**src/rtl/bell_pkg.sv**
```systemverilog
// Shared types and default timing constants for the bell buzzer driver.
package bell_pkg;
  typedef enum logic [1:0] {ST_IDLE, ST_ON, ST_OFF, ST_MUTED} state_t;

  localparam int CLK_HZ        = 50000000;
  localparam int DEF_TONE_HALF = CLK_HZ / 4000;  // 2 kHz tone
  localparam int DEF_ON        = CLK_HZ / 10;    // 100 ms beep
  localparam int DEF_OFF       = CLK_HZ / 10;    // 100 ms pause
endpackage

```
**src/rtl/tone_div.sv**
```systemverilog
// Restartable half-period divider: a registered square wave that starts high on restart.
// The output is held low whenever the divider is neither restarted nor running.
module tone_div #(
  parameter int W = 14
) (
  input  logic         clk_50M,
  input  logic         rst,
  input  logic         restart,
  input  logic         run,
  input  logic [W-1:0] half_cyc,
  output logic         wave
);
  logic [W-1:0] r_cnt;
  logic         r_wave;

  always_ff @(posedge clk_50M) begin
    if (rst || !(restart || run)) begin
      r_cnt  <= '0;
      r_wave <= 1'b0;
    end else if (restart) begin
      r_cnt  <= '0;
      r_wave <= 1'b1;
    end else if (r_cnt == half_cyc - W'(1)) begin
      r_cnt  <= '0;
      r_wave <= ~r_wave;
    end else begin
      r_cnt  <= r_cnt + W'(1);
    end
  end

  assign wave = r_wave;
endmodule

```
**src/rtl/bell_buzzer_drv.sv**
```systemverilog
// Bell level to piezo drive: tone gated into a beep/pause cadence with mute and beep count.
// Define ALT_TONE_EN for a two-tone chime (even-numbered beeps use TONE2_HALF_CYC).
module bell_buzzer_drv import bell_pkg::*; #(
  parameter int TONE_HALF_CYC  = DEF_TONE_HALF,
  parameter int ON_CYC         = DEF_ON,
  parameter int OFF_CYC        = DEF_OFF
`ifdef ALT_TONE_EN
  ,parameter int TONE2_HALF_CYC = 8333
`endif
) (
  input  logic       clk_50M,
  input  logic       rst,
  input  logic       bell_in,
  input  logic       mute,
  output logic       buzzer_out,
  output logic       ringing,
  output logic [7:0] beep_cnt
);
  localparam int W_ON  = $clog2(ON_CYC + 1);
  localparam int W_OFF = $clog2(OFF_CYC + 1);
`ifdef ALT_TONE_EN
  localparam int W_TONE = $clog2(((TONE_HALF_CYC > TONE2_HALF_CYC) ?
                                  TONE_HALF_CYC : TONE2_HALF_CYC) + 1);
`else
  localparam int W_TONE = $clog2(TONE_HALF_CYC + 1);
`endif

  state_t           r_state, w_nxt;
  logic [W_ON-1:0]  r_on_cnt;
  logic [W_OFF-1:0] r_off_cnt;
  logic [7:0]       r_beep_cnt, w_beep_nxt;
  logic             r_ringing, w_ring_nxt;
  logic             w_enter_on, w_run_on, w_run_off;
  logic             w_on_tc, w_off_tc;
  logic [W_TONE-1:0] w_half;

  assign w_on_tc  = (r_on_cnt  == W_ON'(ON_CYC - 1));
  assign w_off_tc = (r_off_cnt == W_OFF'(OFF_CYC - 1));

  always_ff @(posedge clk_50M) begin
    if (rst) begin
      r_state    <= ST_IDLE;
      r_on_cnt   <= '0;
      r_off_cnt  <= '0;
      r_beep_cnt <= '0;
      r_ringing  <= 1'b0;
    end else begin
      r_state    <= w_nxt;
      r_on_cnt   <= w_run_on  ? r_on_cnt  + W_ON'(1)  : '0;
      r_off_cnt  <= w_run_off ? r_off_cnt + W_OFF'(1) : '0;
      r_beep_cnt <= w_beep_nxt;
      r_ringing  <= w_ring_nxt;
    end
  end

  // Mute outranks both cadence terminals; bell_in is only looked at at the end of a pause.
  always_comb begin
    w_nxt = r_state;
    case (r_state)
      ST_IDLE:  if (bell_in) w_nxt = mute ? ST_MUTED : ST_ON;
      ST_ON:    if (mute) w_nxt = ST_MUTED;
                else if (w_on_tc) w_nxt = ST_OFF;
      ST_OFF:   if (mute) w_nxt = ST_MUTED;
                else if (w_off_tc) w_nxt = bell_in ? ST_ON : ST_IDLE;
      ST_MUTED: if (!bell_in) w_nxt = ST_IDLE;
      default:  w_nxt = ST_IDLE;
    endcase
  end

  always_comb begin
    w_enter_on = (w_nxt == ST_ON) && (r_state != ST_ON);
    w_run_on   = (w_nxt == ST_ON) && (r_state == ST_ON);
    w_run_off  = (w_nxt == ST_OFF) && (r_state == ST_OFF);
    w_ring_nxt = (w_nxt == ST_ON) || (w_nxt == ST_OFF);
    w_beep_nxt = r_beep_cnt;
    if (w_enter_on)
      w_beep_nxt = (r_state == ST_IDLE) ? 8'd1 :
                   (r_beep_cnt == 8'hFF) ? 8'hFF : r_beep_cnt + 8'd1;
  end

`ifdef ALT_TONE_EN
  logic [W_TONE-1:0] r_half;
  always_ff @(posedge clk_50M) begin
    if (rst)
      r_half <= W_TONE'(TONE_HALF_CYC);
    else if (w_enter_on)
      r_half <= w_beep_nxt[0] ? W_TONE'(TONE_HALF_CYC) : W_TONE'(TONE2_HALF_CYC);
  end
  assign w_half = r_half;
`else
  assign w_half = W_TONE'(TONE_HALF_CYC);
`endif

  tone_div #(.W(W_TONE)) u_tone (
    .clk_50M  (clk_50M),
    .rst      (rst),
    .restart  (w_enter_on),
    .run      (w_run_on),
    .half_cyc (w_half),
    .wave     (buzzer_out)
  );

  assign ringing  = r_ringing;
  assign beep_cnt = r_beep_cnt;
endmodule

```
**config.mk**
```make
export PLATFORM = asap7
export DESIGN_NAME = bell_buzzer_drv
export DESIGN_NICKNAME = d
export VERILOG_FILES = /design/src/rtl/bell_pkg.sv /design/src/rtl/tone_div.sv /design/src/rtl/bell_buzzer_drv.sv
export SDC_FILE = /design/constraint.sdc
export NUM_CORES = 1
export LEC_CHECK = 0
export ABC_AREA = 0
export BUFFER_PORTS_ARGS = -buffer_cell BUFx2_ASAP7_75t_R
export CORE_ASPECT_RATIO = 1.2
export CORE_MARGIN = 2
export CORE_UTILIZATION = 55
export CORNER = WC
export CTS_BUF_LIST = BUFx16f_ASAP7_75t_R
export DETAILED_ROUTE_END_ITERATION = 8
export PLACE_DENSITY = 0.74
export SETUP_SLACK_MARGIN = 40.0
export SLEW_MARGIN = 20
export SYNTH_ARGS = -nofsm -noshare
export SYNTH_HDL_FRONTEND = slang
export SYNTH_SLANG_ARGS = --single-unit
```
**constraint.sdc**
```tcl
# times in ps, capacitances in fF
create_clock -name clk_50M -period 1632 [get_ports clk_50M]
set_input_delay 408 -clock clk_50M [delete_from_list [all_inputs] [get_ports clk_50M]]
set_output_delay 408 -clock clk_50M [all_outputs]
set_load 1 [all_outputs]
```
# Word level (Yosys, flattened, before mapping)
# Index checks and enable logic that the tools add are counted.
[classes]
addsub = 4
muxes = 13
n_reduce_logical = 12
n_eq_ne = 10
bitwise_logic = 3
[ops]
columns = ["op", "count"]
rows = [
  ["23-bit by 1-bit adder with 23-bit output, second input constant", 2],
  ["23-bit equality test, second input constant", 2],
  ["8-bit 2-to-1 mux", 2],
  ["14-bit by 1-bit adder with 14-bit output, second input constant", 1],
  ["14-bit equality test, second input constant", 1],
  ["2-bit 2-to-1 mux", 7],
  ["8-bit by 1-bit adder with 8-bit output, second input constant", 1],
  ["8-bit equality test, second input constant", 1],
  ["2-bit one-hot mux with 4 select lines", 1],
  ["2-bit equality test, second input constant", 3],
  ["2-bit by 1-bit equality test with 1-bit output, second input constant", 2],
  ["2-bit OR reduction", 2],
  ["1-bit logical AND", 3],
  ["1-bit logical OR", 3],
  ["1-bit 2-to-1 mux", 3],
  ["1-bit NOT", 3],
  ["3-bit OR reduction", 1],
  ["2-bit logical NOT", 1],
  ["2-bit by 1-bit != test with 1-bit output, second input constant", 1],
  ["2-bit nonzero test", 1],
  ["1-bit logical NOT", 1],
]
[totals]
output_inout_bits = 10
wordCells = 49
input_bits = 4
ff_bits = 72

# Logic depth before layout (Yosys ltp)
# Gate-level depths: netlist of the first run.
[depth]
ltp_word = 10
ltp_mapped = 8
depth_no_buf = 7

# Modules after synthesis
# Synthesis of the first run repeated with hierarchy kept, for this count alone.
[unflattened]
hier_cells = 426
area_unflattened_um2 = 56.177
[by_module_without_submodules]
columns = ["mod", "area_each_um2", "cells_each", "n_inst"]
rows = [
  ["bell_buzzer_drv", 40.168, 296, 1],
  ["tone_div", 16.009, 130, 1],
]

# Least setup slack after synthesis of the first run
# OpenSTA, ideal clock, no wires.
[synth_timing]
path_kind = "input to register"
start = "input bell_in"
end = "register r_off_cnt[4]"
setup_time_ps = 29.6
cell_stages = 7
t_arrival_ps = 688.2
setup_slack_ps = 914.2
path_cell_list = "INVx1 AND3x1 OR3x1 AO21x1 AOI221x1 BUFx2 AND3x1"
[synth_between]
elab_chain_cells = 8
[synth_lines]
columns = ["item", "line", "text"]
rows = [
  ["start, declared", "bell_buzzer_drv.sv:13", "input logic bell_in,"],
  ["1-bit 2-to-1 mux", "bell_buzzer_drv.sv:64", "else if (w_off_tc) w_nxt = bell_in ? ST_ON : ST_IDLE;"],
  ["2-bit 2-to-1 mux", "bell_buzzer_drv.sv:64", ""],
  ["2-bit 2-to-1 mux", "bell_buzzer_drv.sv:63", "ST_OFF: if (mute) w_nxt = ST_MUTED;"],
  ["2-bit one-hot mux with 4 select lines (*)", "bell_buzzer_drv.sv:59", "case (r_state)"],
  ["2-bit equality test (*)", "bell_buzzer_drv.sv:73", "w_run_off = (w_nxt == ST_OFF) && (r_state == ST_OFF);"],
  ["1-bit logical AND (*)", "bell_buzzer_drv.sv:73", ""],
  ["1-bit NOT (no line) (*)", "-", ""],
  ["2-bit OR reduction (no line) (*)", "-", ""],
  ["end signal, assigned", "bell_buzzer_drv.sv:50", "r_off_cnt <= w_run_off ? r_off_cnt + W_OFF'(1) : '0;"],
  ["end, declared", "bell_buzzer_drv.sv:30", "logic [W_OFF-1:0] r_off_cnt;"],
]
# Every way passes the cells marked *; elsewhere a longest branch is shown, timed or not.
# A chain may end at the register's enable or synchronous reset.

# Final worst setup path of the first run
[layout_timing]
start = "input bell_in"
end = "register r_off_cnt[16]"
# Same word-level chain as after synthesis.

==> results.py, run 1 <==
metrics = {
    "clock_network": {
        "clkLatencyLatePin_ps": 64,
        "cts_hold_buf": 0,
        "cts_buffer_depth": 2,
        "cts_setup_buffers": 0,
        "htreeDepth": 3,
        "cts_root_buf": "BUFx16f",
        "cts_buffers": 9,
        "clkSlewWorstSetupHoldPaths_ps": 15,
        "post_cts_resize_count": 0,
        "clkSinkCount": 72,
        "cts_tree": "done",
    },
    "timing": {
        "hold_viol_final": 0,
        "period_minus_slack_ps": 731,
        "finalSetupTns_ps": 0,
        "rsz0062_at_grt": "no",
        "slew_headroom_pct": 49.1,
        "slew_viol_final": 0,
        "period_share_pct": 44.8,
        "worstMarginPinSlew_ps": 163,
        "fin_skew_ps": 4.30,
        "max_freq_mhz": 1370,
        "setup_viol": 0,
    },
    "synth": {
        "syn_nets": 370,
        "synth_seq_cells": 72,
        "syn_avg_cell_area_um2": 0.134,
        "synthesis.area_um2": 49.2,
        "yosysTopAreaCell": "DFFHQNx1",
        "yosys_warnings": 1,
        "synth_top_area_share_pct": 42.7,
        "synthCells": 366,
        "synth.area.top_cells": "DFFHQNx1 43%, AND3x1 7.1%, NAND2x1 5.5%",
        "seq_area_frac_synth_pct": 42.7,
        "synth_cell_type_count": 26,
    },
    "setup_path": {
        "r2r.worst_path.cells": 7,
        "arrival_ps": 771,
        "slowest_delay_ps": 75,
        "reg2reg_slack_ps": 1031,
        "critPathLaunchType": "primary input",
        "worstPathRequired_ps": 1672,
        "cp_common_cell": "BUFx2",
        "r2r_end": "r_on_cnt[22]$_SDFF_PP0_",
        "worst_path_max_delay_cell": "BUFx2",
        "cp-startpoint": "bell_in",
        "endpoint_kind": "flip-flop",
        "path_max_fanout": 23,
        "reg2reg_from": "r_on_cnt[0]$_SDFF_PP0_",
        "crit_type": "primary input to flip-flop",
        "path_cells": "BUFx2, INVx1, AND3x1, OR3x1, AO21x1, AOI221x1, BUFx2, OA211x2",
    },
    "route": {
        "vias": 3110,
        "drt_iter0_drc": 119,
        "first_pass_iters": 4,
        "routedWlPerCell_um": 1.56,
        "wl_m4_um": 38,
        "wl_m2_um": 306,
        "postRouteAntennaNets": 0,
        "dr_wl_m3_um": 354,
        "viasPerCell": 6.73,
        "wirelength_um": 720,
        "drc_errors": 0,
    },
    "finish": {
        "n_antenna_cell": 0,
        "final_common_cell": "DFFHQNx1",
        "fin_nets": 387,
        "fillerInstances": 448,
        "design_area_um2": 55.3,
        "drive_above_1_share_pct": 25.5,
        "layout_common_cells": "72 x DFFHQNx1, 40 x AND3x1, 31 x NAND2x1, 30 x INVx1, 29 x AND2x2",
        "syn_to_final_growth_pct": 12.5,
    },
    "power": {
        "peakVddDrop_uv": 666,
        "leakage_nw": 717,
        "p_per_area_mw_per_mm2": 1770,
    },
    "floorplanning": {
        "die-height_um": 14.4,
        "core-area_um2": 85.2,
        "ios": 14,
        "chipWidth_um": 12.6,
        "dieArea_um2": 181,
        "core.rowCount": 37,
        "start_util_pct": 57.7,
    },
    "outcome": {
        "outcome": "complete, no violations",
    },
    "place": {
        "place.gp.congestion": 0.539,
        "placed_cell_area_um2": 51.8,
        "port_buffers": 13,
        "hpwl_um": 522,
    },
    "flow_run": {
        "drv_cap": 0,
    },
    "worst_hold_path": {
        "min_delay_path_depth": 1,
        "min-delay-start": "beep_cnt[6]$_SDFFE_PP0P_",
        "hold_path.class": "flip-flop to flip-flop",
        "min_to": "beep_cnt[6]$_SDFFE_PP0P_",
    },
    "global_routing": {
        "grtUsageTotal_pct": 4.92,
        "grt_overflow": 0,
        "grt_pass1_wl_um": 1220,
        "grt_max_degree": 32,
        "first_global_vias": 2912,
    },
}
## cell usage after synthesis
master	instances
NAND3x1	1
OA33x2	1
XOR2x2	16
AND2x4	1
NOR2x1	9
INVx1	27
AOI221x1	2
AOI21x1	11
OA211x2	3
OR5x1	4
OA21x2	3
AND4x1	12
AO21x1	12
OA22x2	1
AND5x1	5
BUFx2	9
DFFHQNx1	72
OR2x2	12
OR4x1	15
XNOR2x1	1
XNOR2x2	5
OAI21x1	19
AND3x1	40
OR3x1	25
AND2x2	29
NAND2x1	31
## layout make-up
type | count | area [µm²] | area share, %
clock buffers | 10 | 3.21 | 5.80
clock inverters | 6 | 0.321 | 0.580
well taps | 74 | 2.16 | 3.90
flip-flops and latches | 72 | 21.0 | 38.0
inverters | 27 | 1.18 | 2.14
repair buffers | 15 | 1.09 | 1.98
multi-input cells | 258 | 26.3 | 47.6
## kinds of logic (layout without fill, tap and decap cells)
kind of cell | count (synthesis) | in the layout | share of synthesized area, %
buf+inv | 36 | 58 | 3.74
simple gates | 184 | 184 | 34.3
xor+xnor | 22 | 22 | 7.21
compound gates | 52 | 52 | 12.0
flops | 72 | 72 | 42.7
## worst max-delay path by stage
stage / end / depth (start not counted) / slack [ps]
after floorplan: r_off_cnt[4]$_SDFF_PP0_ / 7 / 914
after global placement: r_off_cnt[16]$_SDFF_PP0_ / 8 / 838
after detailed placement: r_off_cnt[16]$_SDFF_PP0_ / 8 / 835
after CTS: r_off_cnt[16]$_SDFF_PP0_ / 8 / 903
after global routing: r_off_cnt[16]$_SDFF_PP0_ / 8 / 888
final: r_off_cnt[16]$_SDFF_PP0_ / 8 / 901
## routing by layer
layer / share of wire (%) / global-route usage, % / vias up
M7: 0 / 0 / -
M6: 0 / 0 / 0
M5: 2.8 / 1.87 / 0
M4: 5.3 / 1.68 / 16
M3: 49 / 9.73 / 93
M2: 43 / 10.7 / 1693
M1: - / - / 1308
## worst max-delay path: cells and delay by family
| family | cells | cell delay [ps] |
|---|---|---|
| buffers and inverters | 3 | 143 |
| AO/OA/AOI/OAI | 3 | 125 |
| AND/OR/NAND/NOR | 2 | 92 |
## registers in the layout (all words and copies together) (netlist names)
signal,count
r_on_cnt,23
beep_cnt,8
r_off_cnt,23
u_tone.wave,1
ringing,1
r_state,2
u_tone.r_cnt,14
## stage by stage
stage	hold slack (ps)	cells	util (%)	setup slack (ps)	power, W
final	94.5	462	64.9	901	0.0000979
after global routing	97.6	462	64.9	888	0.0000999
after CTS	94.8	462	64.9	903	0.0000982
after detailed placement	94.1	446	60.7	835	0.0000484
after global placement	91.3	446	60.7	838	0.0000483
after floorplan	86.7	366	-	914	0.0000478
## power by group
part            total [W]  internal, W  switching, W
Combinational  0.00000437   0.00000174    0.00000217
Sequential      0.0000430    0.0000422   0.000000661
Clock           0.0000505    0.0000334     0.0000171
Total           0.0000979    0.0000773     0.0000199
Note: power is estimated with default switching activity, not from simulation.
==> run 2, diff against run 1 <==
--- a/config.mk
+++ b/config.mk
@@ -13,7 +13,7 @@
 export CORNER = WC
 export CTS_BUF_LIST = BUFx16f_ASAP7_75t_R
 export DETAILED_ROUTE_END_ITERATION = 8
-export PLACE_DENSITY = 0.74
+export PLACE_DENSITY = 0.77
 export SETUP_SLACK_MARGIN = 40.0
 export SLEW_MARGIN = 20
 export SYNTH_ARGS = -nofsm -noshare
==> constraint.sdc (replaced) <==
# times in ps, capacitances in fF
create_clock -name clk_50M -period 595 [get_ports clk_50M]
set_input_delay 148.75 -clock clk_50M [delete_from_list [all_inputs] [get_ports clk_50M]]
set_output_delay 148.75 -clock clk_50M [all_outputs]
set_load 1 [all_outputs]
==> results.py, run 2 (same netlist as run 1, synthesis figures left out) <==
metrics = {
    "power": {
        "leakage_nw": 741,
        "p_per_area_mw_per_mm2": 4660,
        "peakVddDrop_uv": 1870,
    },
    "floorplanning": {
        "start_util_pct": 57.7,
        "die-height_um": 14.4,
        "core-area_um2": 85.2,
        "dieArea_um2": 181,
        "chipWidth_um": 12.6,
        "core.rowCount": 37,
        "ios": 14,
    },
    "timing": {
        "rsz0062_at_grt": "yes",
        "period_minus_slack_ps": 546,
        "max_freq_mhz": 1830,
        "worstMarginPinSlew_ps": 129,
        "setup_viol": 0,
        "slew_viol_final": 0,
        "slew_headroom_pct": 59.7,
        "period_share_pct": 91.7,
        "hold_viol_final": 0,
        "fin_skew_ps": 4.90,
        "finalSetupTns_ps": 0,
    },
    "route": {
        "drt_iter0_drc": 83,
        "routedWlPerCell_um": 1.58,
        "drc_errors": 0,
        "viasPerCell": 6.78,
        "first_pass_iters": 2,
        "postRouteAntennaNets": 0,
        "vias": 3228,
        "wirelength_um": 753,
    },
    "clock_network": {
        "clkSlewWorstSetupHoldPaths_ps": 15,
        "cts_buffer_depth": 2,
        "htreeDepth": 3,
        "cts_root_buf": "BUFx16f",
        "cts_buffers": 9,
        "clkLatencyLatePin_ps": 66,
        "cts_hold_buf": 0,
        "clkSinkCount": 72,
        "cts_tree": "done",
    },
    "global_routing": {
        "first_global_vias": 2911,
        "grtUsageTotal_pct": 5.15,
        "grt_max_degree": 32,
        "grt_overflow": 0,
        "grt_pass1_wl_um": 1270,
    },
    "finish": {
        "design_area_um2": 56.2,
        "final_common_cell": "DFFHQNx1",
        "layout_common_cells": "72 x DFFHQNx1, 40 x AND3x1, 31 x NAND2x1, 29 x AND2x2, 27 x INVx1",
        "syn_to_final_growth_pct": 14.4,
        "fin_nets": 401,
        "top_regs": "r_off_cnt (23), r_on_cnt (23), u_tone.r_cnt (14)",
        "final-seq-area_um2": 21.0,
        "fillerInstances": 436,
        "drive_above_1_share_pct": 28.9,
        "multiInputGateArea_um2": 26.3,
        "n_antenna_cell": 0,
    },
    "place": {
        "hpwl_um": 539,
        "place.gp.congestion": 0.537,
        "placed_cell_area_um2": 52.4,
        "port_buffers": 13,
    },
    "worst_hold_path": {
        "hold_path.class": "flip-flop to flip-flop",
    },
    "setup_path": {
        "critPathLaunchType": "flip-flop",
        "worstPathRequired_ps": 637,
        "arrival_ps": 588,
        "crit_type": "flip-flop to flip-flop",
        "path_max_fanout": 5,
        "endpoint_kind": "flip-flop",
    },
    "outcome": {
        "outcome": "complete, no violations",
    },
    "flow_run": {
        "drv_cap": 0,
    },
}
run 2: cell types whose count changed in the layout (fill, tap and decap cells not counted), sizes merged:
cell  delta
BUF     +13
INV      +1
run 2: critical path: stages, from the launching register on:
cell and delay, ps:
DFFHQNx1 86, OR5x1 95, OR4x1 70, OR4x1 75, BUFx3 40, OR3x1 56, OR2x2 45, NAND2x1 17
AND3x1 38
run 2: area by class of cell:
type                    instances  area share (%)
inverters                      27            2.10
clock inverters                 7           0.830
multi-input cells             258            46.8
clock buffers                   9            5.13
well taps                      74            3.84
flip-flops and latches         72            37.3
repair buffers                 29            3.94
run 2: timing repair:
item	in CTS	in global routing
pin swaps	1	4
gates cloned	0	0
setup buffers	1	5
resized for setup	0	4
hold endpoints to repair	0	0
endpoints found under the setup margin	1	4
run 2: power by group:
| group | switching, W | total [W] | internal [W] |
|---|---|---|---|
| clock | 0.0000488 | 0.000133 | 0.0000839 |
| sequential | 0.00000163 | 0.000117 | 0.000116 |
| combinational | 0.00000622 | 0.0000117 | 0.00000499 |
| total | 0.0000566 | 0.000262 | 0.000205 |
run 2: through the flow:
stage	setup slack, ps	instances	power (W)	hold WS [ps]	util (%)
6_report	49.5	476	0.000262	95.2	66.0
3_3_place_gp	45.0	454	0.000132	91.8	61.4
3_5_place_dp	36.9	454	0.000132	94.1	61.4
5_1_grt	39.0	476	0.000268	102	66.0
4_1_cts	42.9	471	0.000263	94.9	65.5
2_1_floorplan	20.8	366	0.000130	86.7	-
run 2: routing by layer:
metal | wire, µm | vias to the layer above | track usage (%)
M1 | - | 1336 | -
M2 | 312 | 1765 | 11.1
M3 | 377 | 105 | 10.3
M4 | 47 | 22 | 2.16
M5 | 16 | 0 | 1.54
M6 | 0 | 0 | 0
M7 | 0 | - | 0
run 2: worst paths after layout:
| path | from | to | cells past startpoint | slack [ps] |
|---|---|---|---|---|
| max | r_on_cnt[3]$_SDFF_PP0_ | r_on_cnt[17]$_SDFF_PP0_ | 8 | 49 |
| min | beep_cnt[6]$_SDFFE_PP0P_ | beep_cnt[6]$_SDFFE_PP0P_ | 1 | 95 |
| max reg2reg | r_on_cnt[3]$_SDFF_PP0_ | r_on_cnt[17]$_SDFF_PP0_ | 8 | 49 |
| min reg2reg | beep_cnt[6]$_SDFFE_PP0P_ | beep_cnt[6]$_SDFFE_PP0P_ | 1 | 95 |
==> run 3, diff against run 2 <==
--- a/config.mk
+++ b/config.mk
@@ -14,6 +14,7 @@
 export CTS_BUF_LIST = BUFx16f_ASAP7_75t_R
 export DETAILED_ROUTE_END_ITERATION = 8
 export PLACE_DENSITY = 0.77
+export RECOVER_POWER = 100
 export SETUP_SLACK_MARGIN = 40.0
 export SLEW_MARGIN = 20
 export SYNTH_ARGS = -nofsm -noshare
==> results.py, run 3 (same netlist as run 1, synthesis figures left out) <==
metrics = {
    "flow_run": {
        "drv_cap": 0,
    },
    "timing": {
        "fin_skew_ps": 4.89,
        "slew_viol_final": 0,
        "hold_viol_final": 0,
        "finalSetupTns_ps": 0,
        "slew_headroom_pct": 49.4,
        "worstMarginPinSlew_ps": 162,
        "rsz0062_at_grt": "yes",
        "period_share_pct": 93.0,
        "setup_viol": 0,
        "period_minus_slack_ps": 553,
        "max_freq_mhz": 1810,
    },
    "finish": {
        "syn_to_final_growth_pct": 14.3,
        "n_antenna_cell": 0,
        "top_regs": "r_off_cnt (23), r_on_cnt (23), u_tone.r_cnt (14)",
        "final_common_cell": "DFFHQNx1",
        "drive_above_1_share_pct": 28.9,
        "layout_common_cells": "72 x DFFHQNx1, 40 x AND3x1, 31 x NAND2x1, 29 x AND2x2, 28 x BUFx2",
        "fin_nets": 401,
        "fillerInstances": 438,
    },
    "power": {
        "peakVddDrop_uv": 1870,
        "report.power.total_w": 0.000262,
        "leakage_nw": 739,
        "share_seq_of_total_power_pct": 44.8,
        "p_switching_w": 0.0000567,
        "p_sw_share_pct": 21.6,
        "p_per_area_mw_per_mm2": 4660,
        "clkPwrFrac_pct": 50.7,
        "internal-power_w": 0.000205,
        "combinationalPowerShare_pct": 4.5,
    },
    "floorplanning": {
        "core.rowCount": 37,
        "core-area_um2": 85.2,
        "start_util_pct": 57.7,
        "ios": 14,
        "dieArea_um2": 181,
        "die-height_um": 14.4,
        "chipWidth_um": 12.6,
    },
    "setup_path": {
        "endpoint_kind": "flip-flop",
        "crit_type": "flip-flop to flip-flop",
        "arrival_ps": 609,
        "worstPathRequired_ps": 651,
        "critPathLaunchType": "flip-flop",
        "path_max_fanout": 31,
    },
    "clock_network": {
        "cts_tree": "done",
        "htreeDepth": 3,
        "clkSlewWorstSetupHoldPaths_ps": 15,
        "cts_hold_buf": 0,
        "clkSinkCount": 72,
        "clkLatencyLatePin_ps": 66,
        "cts_buffer_depth": 2,
        "cts_root_buf": "BUFx16f",
        "cts_buffers": 9,
    },
    "place": {
        "hpwl_um": 539,
        "port_buffers": 13,
        "place.gp.congestion": 0.537,
    },
    "route": {
        "vias": 3238,
        "postRouteAntennaNets": 0,
        "drc_errors": 0,
        "viasPerCell": 6.80,
        "routedWlPerCell_um": 1.59,
        "wirelength_um": 755,
        "drt_iter0_drc": 105,
        "first_pass_iters": 2,
    },
    "global_routing": {
        "grt_overflow": 0,
        "grtUsageTotal_pct": 5.15,
        "first_global_vias": 2911,
        "grt_max_degree": 32,
        "grt_pass1_wl_um": 1270,
    },
    "worst_hold_path": {
        "hold_path.class": "flip-flop to flip-flop",
    },
    "outcome": {
        "outcome": "complete, no violations",
    },
}
[run 3: cell count changes in the layout (fill, tap and decap cells not counted)]
cell,before,now
BUFx2,26,28
BUFx3,2,0
[run 3: layout make-up]
type	instances	area (µm²)	area share [%]
flip-flops and latches	72	21.0	37.4
well taps	74	2.16	3.84
multi-input cells	258	26.3	46.8
repair buffers	29	2.19	3.89
clock buffers	9	2.89	5.14
clock inverters	7	0.467	0.830
inverters	27	1.18	2.10
[run 3: timing repair]
action	CTS	global route
gates resized for setup	0	4
gates cloned	0	0
endpoints found under the setup margin	1	4
setup buffers	1	5
pin swaps	1	4
[run 3: path summary, 6_finish.rpt]
path	startpoint	end	slack (ps)	cells past startpoint
setup / recovery	r_on_cnt[3]$_SDFF_PP0_	r_on_cnt[18]$_SDFF_PP0_	42	8
hold / removal	beep_cnt[6]$_SDFFE_PP0P_	beep_cnt[6]$_SDFFE_PP0P_	95	1
setup reg to reg	r_on_cnt[3]$_SDFF_PP0_	r_on_cnt[18]$_SDFF_PP0_	42	8
hold reg to reg	beep_cnt[6]$_SDFFE_PP0P_	beep_cnt[6]$_SDFFE_PP0P_	95	1
[run 3: critical path, stage by stage, from the launching register on]
cell      delay, ps
DFFHQNx1         86
OR5x1            95
NOR2x1           32
AND5x1           73
NAND3x1          28
OA211x2          58
AND4x1           29
BUFx2            75
AND2x2           60
[run 3: power by group through the flow]
stage	sequential [W]	clock [W]	combinational, W
3_3_place_gp	0.000120	0	0.0000115
2_1_floorplan	0.000120	0	0.0000104
4_1_cts	0.000117	0.000134	0.0000116
6_report	0.000117	0.000133	0.0000117
5_1_grt	0.000117	0.000138	0.0000123
3_5_place_dp	0.000120	0	0.0000115
[run 3: stage by stage]
stage / worst slack (ps) / hold slack (ps) / instances / cell area (µm²) / util (%)
after floorplan: 20.8 / 86.7 / 366 / 49.2 / -
after global placement: 45.0 / 91.8 / 454 / 52.4 / 61.4
after detailed placement: 36.9 / 94.1 / 454 / 52.4 / 61.4
after CTS: 42.9 / 94.9 / 471 / 55.8 / 65.5
after global routing: 27.5 / 102 / 476 / 56.2 / 65.9
final: 41.6 / 95.2 / 476 / 56.2 / 65.9
[run 3: per-layer routing]
layer  global-route usage [%]  wire [µm]  vias to the layer above
M5                       1.54         16                        0
M1                          -          -                     1336
M2                       11.1        309                     1766
M3                       10.3        379                      113
M7                          0          0                        -
M4                       2.16         50                       23
M6                          0          0                        0
